## config.mk

```make
export PLATFORM = asap7
export DESIGN_NAME = risc_cpu_flat
export DESIGN_NICKNAME = d
export VERILOG_FILES = /design/src/rtl/risc_cpu_pkg.sv /design/src/rtl/risc_cpu_if.sv /design/src/rtl/risc_cpu_alu.sv /design/src/rtl/risc_cpu.sv /design/src/flat_wrapper.sv
export SDC_FILE = /design/constraint.sdc
export NUM_CORES = 1
export LEC_CHECK = 0
export ABC_AREA = 1
export ABC_CLOCK_PERIOD_IN_PS = 1090
export BUFFER_PORTS_ARGS = -buffer_cell BUFx2_ASAP7_75t_R
export CELL_PAD_IN_SITES_DETAIL_PLACEMENT = 1
export CELL_PAD_IN_SITES_GLOBAL_PLACEMENT = 2
export CORE_MARGIN = 1
export CORE_UTILIZATION = 41
export CORNER = TC
export DETAILED_ROUTE_END_ITERATION = 16
export GPL_TIMING_DRIVEN = 0
export PLACE_DENSITY = 0.92
export SLEW_MARGIN = 40
export SYNTH_ARGS = -nofsm -noshare
export SYNTH_HDL_FRONTEND = slang
export SYNTH_SLANG_ARGS = --single-unit
```

## constraint.sdc

```tcl
# times in ps, capacitances in fF
create_clock -name clk -period 1090 [get_ports clk]
set_input_delay 54.5 -clock clk [delete_from_list [all_inputs] [get_ports clk]]
set_output_delay 54.5 -clock clk [all_outputs]
set_load 2 [all_outputs]
```

## src/rtl/risc_cpu_pkg.sv

```systemverilog
// Shared widths, opcode encodings and FSM state type for the risc_cpu accumulator core.
package risc_cpu_pkg;

    localparam int DATA_W = 8;
    localparam int ADDR_W = 4;

    localparam logic [3:0] OP_NOP = 4'h0;
    localparam logic [3:0] OP_LDA = 4'h1;
    localparam logic [3:0] OP_STA = 4'h2;
    localparam logic [3:0] OP_ADD = 4'h3;
    localparam logic [3:0] OP_SUB = 4'h4;
    localparam logic [3:0] OP_AND = 4'h5;
    localparam logic [3:0] OP_JMP = 4'h6;
    localparam logic [3:0] OP_JZ  = 4'h7;
    localparam logic [3:0] OP_HLT = 4'hF;

    typedef enum logic [1:0] {
        FETCH = 2'd0,
        EXEC  = 2'd1,
        HALT  = 2'd2
    } state_e;

    // Opcodes whose EXEC cycle samples the operand from memory.
    function automatic logic reads_mem(input logic [3:0] op);
        return (op == OP_LDA) || (op == OP_ADD) || (op == OP_SUB) || (op == OP_AND);
    endfunction

endpackage

```

## src/rtl/risc_cpu_if.sv

```systemverilog
// Memory bus between the CPU (master) and its external 16-byte memory (slave).
interface risc_cpu_if;
    import risc_cpu_pkg::*;

    logic              read;
    logic              write;
    logic [DATA_W-1:0] memoryOut;
    logic [DATA_W-1:0] memoryIn;
    logic [ADDR_W-1:0] address;

    modport master (output read, output write, output memoryIn, output address, input memoryOut);
    modport slave  (input read, input write, input memoryIn, input address, output memoryOut);
endinterface

```

## src/rtl/risc_cpu_alu.sv

```systemverilog
// Combinational ALU: produces the next accumulator value and carry/borrow for the current opcode.
module risc_cpu_alu
    import risc_cpu_pkg::*;
(
    input  logic [DATA_W-1:0] ac_i,
    input  logic [DATA_W-1:0] operand_i,
    input  logic [3:0]        opcode_i,
    output logic [DATA_W-1:0] result_o,
    output logic              carry_o
);

    always_comb begin
        result_o = ac_i;
        carry_o  = 1'b0;
        case (opcode_i)
            OP_LDA: result_o = operand_i;
            OP_ADD: {carry_o, result_o} = {1'b0, ac_i} + {1'b0, operand_i};
            OP_SUB: begin
                result_o = ac_i - operand_i;
                carry_o  = (operand_i > ac_i);
            end
            OP_AND: result_o = ac_i & operand_i;
            default: ;
        endcase
    end

endmodule

```

## src/rtl/risc_cpu.sv

```systemverilog
// risc_cpu: 8-bit accumulator CPU, two-cycle FETCH/EXEC core with HALT.
// Define RISC_CPU_JZ_EN to enable the JZ (jump if AC==0) instruction; otherwise 0111 is a NOP.
//
//   state | meaning
//   FETCH | drive PC, latch instruction into IR, PC+1
//   EXEC  | drive IR[3:0], perform opcode, back to FETCH
//   HALT  | bus idle, hold all registers until clr
module risc_cpu
    import risc_cpu_pkg::*;
#(
    parameter logic [ADDR_W-1:0] RESET_PC = 4'h0
) (
    input  logic       clk,
    input  logic       clr,
    risc_cpu_if.master mem_bus
);

    state_e            state_q, state_d;
    logic [ADDR_W-1:0] pc_q, pc_d;
    logic [DATA_W-1:0] ir_q, ir_d;
    logic [DATA_W-1:0] ac_q, ac_d;
    logic              c_q, c_d;

    logic [3:0]        op;
    logic [ADDR_W-1:0] opnd_addr;
    logic [DATA_W-1:0] alu_result;
    logic              alu_carry;
    logic [ADDR_W-1:0] addr;
    logic              rd;
    logic              wr;

    assign op        = ir_q[7:4];
    assign opnd_addr = ir_q[3:0];

`ifdef RISC_CPU_JZ_EN
    logic z;
    assign z = (ac_q == '0);
`endif

    risc_cpu_alu u_alu (
        .ac_i      (ac_q),
        .operand_i (mem_bus.memoryOut),
        .opcode_i  (op),
        .result_o  (alu_result),
        .carry_o   (alu_carry)
    );

    always_comb begin
        state_d = state_q;
        pc_d    = pc_q;
        ir_d    = ir_q;
        ac_d    = ac_q;
        c_d     = c_q;
        addr    = pc_q;
        rd      = 1'b0;
        wr      = 1'b0;
        case (state_q)
            FETCH: begin
                rd      = 1'b1;
                ir_d    = mem_bus.memoryOut;
                pc_d    = pc_q + 4'd1;
                state_d = EXEC;
            end
            EXEC: begin
                addr    = opnd_addr;
                state_d = FETCH;
                rd      = reads_mem(op);
                if (rd) ac_d = alu_result;
                case (op)
                    OP_ADD, OP_SUB: c_d = alu_carry;
                    OP_STA:         wr = 1'b1;
                    OP_JMP:         pc_d = opnd_addr;
`ifdef RISC_CPU_JZ_EN
                    OP_JZ:          if (z) pc_d = opnd_addr;
`endif
                    OP_HLT:         state_d = HALT;
                    default: ;
                endcase
            end
            HALT: ;
            default: state_d = FETCH;
        endcase
    end

    // Write is gated by clr combinationally so a reset mid-STA never reaches memory.
    assign mem_bus.address  = addr;
    assign mem_bus.read     = rd;
    assign mem_bus.write    = wr & ~clr;
    assign mem_bus.memoryIn = ac_q;

    always_ff @(posedge clk) begin
        if (clr) begin
            state_q <= FETCH;
            pc_q    <= RESET_PC;
            ir_q    <= '0;
            ac_q    <= '0;
            c_q     <= 1'b0;
        end else begin
            state_q <= state_d;
            pc_q    <= pc_d;
            ir_q    <= ir_d;
            ac_q    <= ac_d;
            c_q     <= c_d;
        end
    end

endmodule

```

## src/flat_wrapper.sv

```systemverilog
// flat-port wrapper written by rule: the top's interface ports become plain ports
module risc_cpu_flat import risc_cpu_pkg::*;
#(
    parameter logic [ADDR_W-1:0] RESET_PC = 4'h0
)
  (clk, clr, mem_bus_read, mem_bus_write, mem_bus_memoryIn, mem_bus_address, mem_bus_memoryOut);
  risc_cpu_if mem_bus_i ();
  input  logic clk;
  input  logic clr;
  output wire logic [$bits(mem_bus_i.read)-1:0] mem_bus_read;
  output wire logic [$bits(mem_bus_i.write)-1:0] mem_bus_write;
  output wire logic [$bits(mem_bus_i.memoryIn)-1:0] mem_bus_memoryIn;
  output wire logic [$bits(mem_bus_i.address)-1:0] mem_bus_address;
  input wire logic [$bits(mem_bus_i.memoryOut)-1:0] mem_bus_memoryOut;
  assign mem_bus_read = mem_bus_i.read;
  assign mem_bus_write = mem_bus_i.write;
  assign mem_bus_memoryIn = mem_bus_i.memoryIn;
  assign mem_bus_address = mem_bus_i.address;
  assign mem_bus_i.memoryOut = mem_bus_memoryOut;
  risc_cpu #(.RESET_PC(RESET_PC)) u_core (.clk(clk), .clr(clr), .mem_bus(mem_bus_i));
endmodule
```

==> metrics.md <==
| Metric | Value |
|---|---|
| Die Wd | around 10 um |
| Setup ws final | between 600 and 700 ps |
| First-pass GRT wire length | approximately 950 um |
| PwrDens | roughly 2500 nW/um^2 |
| DRT Pass-1 Iters | 3 |
| CTS max path bufs | 2 |
| Crit-path cells | INVx2 -> NOR2x2 -> NAND2x2 -> BUFx6f -> NAND2x1 -> XOR2x2 -> FAx1 -> FAx1 -> INVx1 -> AOI21x1 -> OAI21x1 -> AO21x1 -> AO21x1 -> AOI21x1 |
| Arrival time at the worst endpoint | roughly 470 ps |
| Worst setup EP type | flip-flop |
| Slowest stage delay, CP | ~73 ps |
| Syn Nets | around 260 |
| Die H | 10.3 um |
| RSZ-0062 raised after global routing | no |
| Clk sinks | 22 |
| Area Overhead vs Synth | 12.0% |
| H-tree levels | 1 |
| DRT antenna net count | 0 |
| WS Path Type | flip-flop to flip-flop |
| DPL Wire Length | roughly 470 um |
| Worst min-delay path class | input port to flip-flop |
| Synth Register Bits | 22 |
| Core area | about 67 um^2 |
| Clock Latency Late Sink | 51 ps |
| Slew HR | 75.3% |
| Critical path launch point type | flip-flop |
| # diodes | 0 |
| Outcome | finished clean |
| Pleak | 26.4 nW |
| Maximum clock frequency | 2330 MHz |
| Share of post-route cells with drive strength above 1 | 30.1% |
| CTS clk-pin slew, worst paths | about 43 ps |
| Crit path max-delay cell type | DFFHQNx1 |
| Worst Tran Pin Value | 79.0 ps |
| Synthesized area per cell | 0.116 um^2 |
| Critical path peak fanout | 10 |
| GRT overflow | 0 |
| Num CTS Buffers | 3 |
| Ys Warns | 1 |
| Number of distinct library cells after synthesis | 29 |
| Netlist Area Pre-Place | around 29 um^2 |
| Largest net degree at the start of global routing | 14 |
| # nets final | roughly 280 |
| All-Layer GR Usage | slightly below 7% |
| Max-cap violations | 0 |
| IO Pins | 24 |
| Final Setup Violations | 0 |
| Initial DRC Count | 44 |
| Starting Density | a little over two fifths |
| CTS hold repair buffers | 0 |
| Final hold slack | between 10 and 15 ps |
| Minimum clock period | 430 ps |
| GP Congestion | about 0.54 |
| DR DRC count | 0 |
| Setup_tns | 0 ps |
| Cell Rows | 30 |
| Vias in the first global route | about 2.0k |
| Via count | approximately 2.1k |
| Skew final | about 4.3 ps |
| Vias/cell | between 6 and 7 |
| Period utilisation layout | 39.5% |
| M4 wire length | about 23 um |
| Fin. Hold Viols | 0 |
| Cts repair resizes | 0 |
| Synthesized instance count | 246 |
| Register area share after synthesis | a little under a quarter |
| Die Area | about 110 um^2 |
| Count of input and output buffers | 19 |
| M3 wire length | 268 um |
| Routed length per instance | roughly 1.7 um |
| Place WS | between 600 and 700 ps |
| Root Driver | BUFx2 |
| CP required | ~1100 ps |
| CTS tree | built |
| Final Util | a little under half |
| WL final | 571 um |
| Setup bufs post-CTS | 0 |
| Max Transition Viols Final | 0 |
| M2 WL | between 200 and 300 um |
| Worst IR Drop VDD | approximately 0.53 mV |
## routing by layer
metal / GRT usage, % / up-vias / share of wire (%)
M6: 0 / 0 / 0
M4: 1.20 / 17 / 4.0
M3: 13.1 / 64 / 47
M2: 16.4 / 1145 / 46
M1: - / 862 / -
M7: 0 / - / 0
M5: 1.99 / 0 / 2.5
## worst max-delay path, delay by kind of cell, from the launching register on
family,cells,cell delay (ps)
fa+ha+maj,2,81
buf+inv,3,73
compound gates,5,99
simple gates,3,52
xor+xnor,1,36
flops,1,73
## cells in the mapped netlist
cell / n / area (um^2)
NAND2x2: 3 / 0.437
AND2x2: 4 / 0.350
BUFx2: 2 / 0.146
XOR2x2: 7 / 1.12
AND5x1: 1 / 0.117
NOR3x1: 4 / 0.642
AOI21x1: 20 / 2.33
OA21x2: 21 / 2.14
BUFx6f: 6 / 0.875
AO221x1: 1 / 0.146
FAx1: 2 / 0.408
NAND2x1: 15 / 1.31
DFFHQNx1: 22 / 6.42
AO21x1: 22 / 1.92
AOI221x1: 3 / 0.612
NAND3x1: 3 / 0.481
INVx3: 1 / 0.0729
AND2x4: 2 / 0.292
AND3x1: 15 / 1.31
AO22x1: 8 / 1.05
NOR2x1: 11 / 0.962
OR3x1: 1 / 0.0875
AND4x1: 1 / 0.102
AND3x2: 1 / 0.102
OAI21x1: 16 / 1.87
NOR2x2: 7 / 1.02
INVx2: 3 / 0.175
INVx1: 43 / 1.88
OA211x2: 1 / 0.117
## power breakdown
group | leakage, nW | internal (mW) | switching [mW]
logic | 21.2 | 0.0165 | 0.0210
registers | 4.94 | 0.0276 | 0.00265
clock network | 0.281 | 0.00326 | 0.00839
total | 26.4 | 0.0474 | 0.0321
## layout by cell type (no fill, tap or decap), types with 2 or more instances in the layout
cell type / instances
AND3x1: 15
AOI21x1: 20
DFFHQNx1: 22
BUFx2: 24
OAI21x1: 16
INVx2: 3
NAND2x1: 15
BUFx6f: 6
AOI221x1: 3
AND2x4: 2
FAx1: 2
INVx1: 43
NOR2x1: 11
AND2x2: 4
XOR2x2: 7
AO21x1: 22
OA21x2: 21
NAND3x1: 3
NOR2x2: 7
NOR3x1: 4
INVx3: 2
AO22x1: 8
NAND2x2: 3
## final cells by class
type	count	area [um^2]
buffer	8	1.02
sequential	22	6.42
clock buffer	3	0.219
timing repair buffer	19	1.39
multi-input combinational	169	18.9
clock inverter	1	0.0729
fill	496	35.0
tap	60	1.75
inverter	47	2.13
## path summary, 6_finish.rpt
path,from,to,slack (ps),cells after the start
worst max-delay path,u_core.ir_q[7],u_core.mem_bus.memoryIn[5],660,14
worst min-delay path,clr,u_core.mem_bus.memoryIn[3],14,2
worst max register to register,u_core.ir_q[7],u_core.mem_bus.memoryIn[5],660,14
worst min register to register,u_core.pc_q[0],u_core.pc_q[0],58,1
## logic make-up after synthesis
| group | synth area share [%] |
|---|---|
| DFF | 22.5 |
| adders and majority gates | 1.43 |
| xor gates and xnor gates | 3.94 |
| buffers and inverters | 11.0 |
| and+or+nand+nor | 25.3 |
| AOI/OAI and AO/OA | 35.8 |
## state kept, by name, summed over array words and instances, names as in the netlist
signal	flops
u_core.state_q	2
u_core.pc_q	4
u_core.mem_bus.memoryIn	8
u_core.ir_q	8
## through the flow
| step | cell area (um^2) | std cells | power (mW) |
|---|---|---|---|
| global route | 31.9 | 329 | 0.0827 |
| floorplan | 28.5 | 246 | 0.0633 |
| detailed placement | 31.6 | 325 | 0.0691 |
| finish | 31.9 | 329 | 0.0795 |
| global placement | 31.6 | 325 | 0.0687 |
| CTS | 31.9 | 329 | 0.0799 |
(Power assumes the default switching activity.)
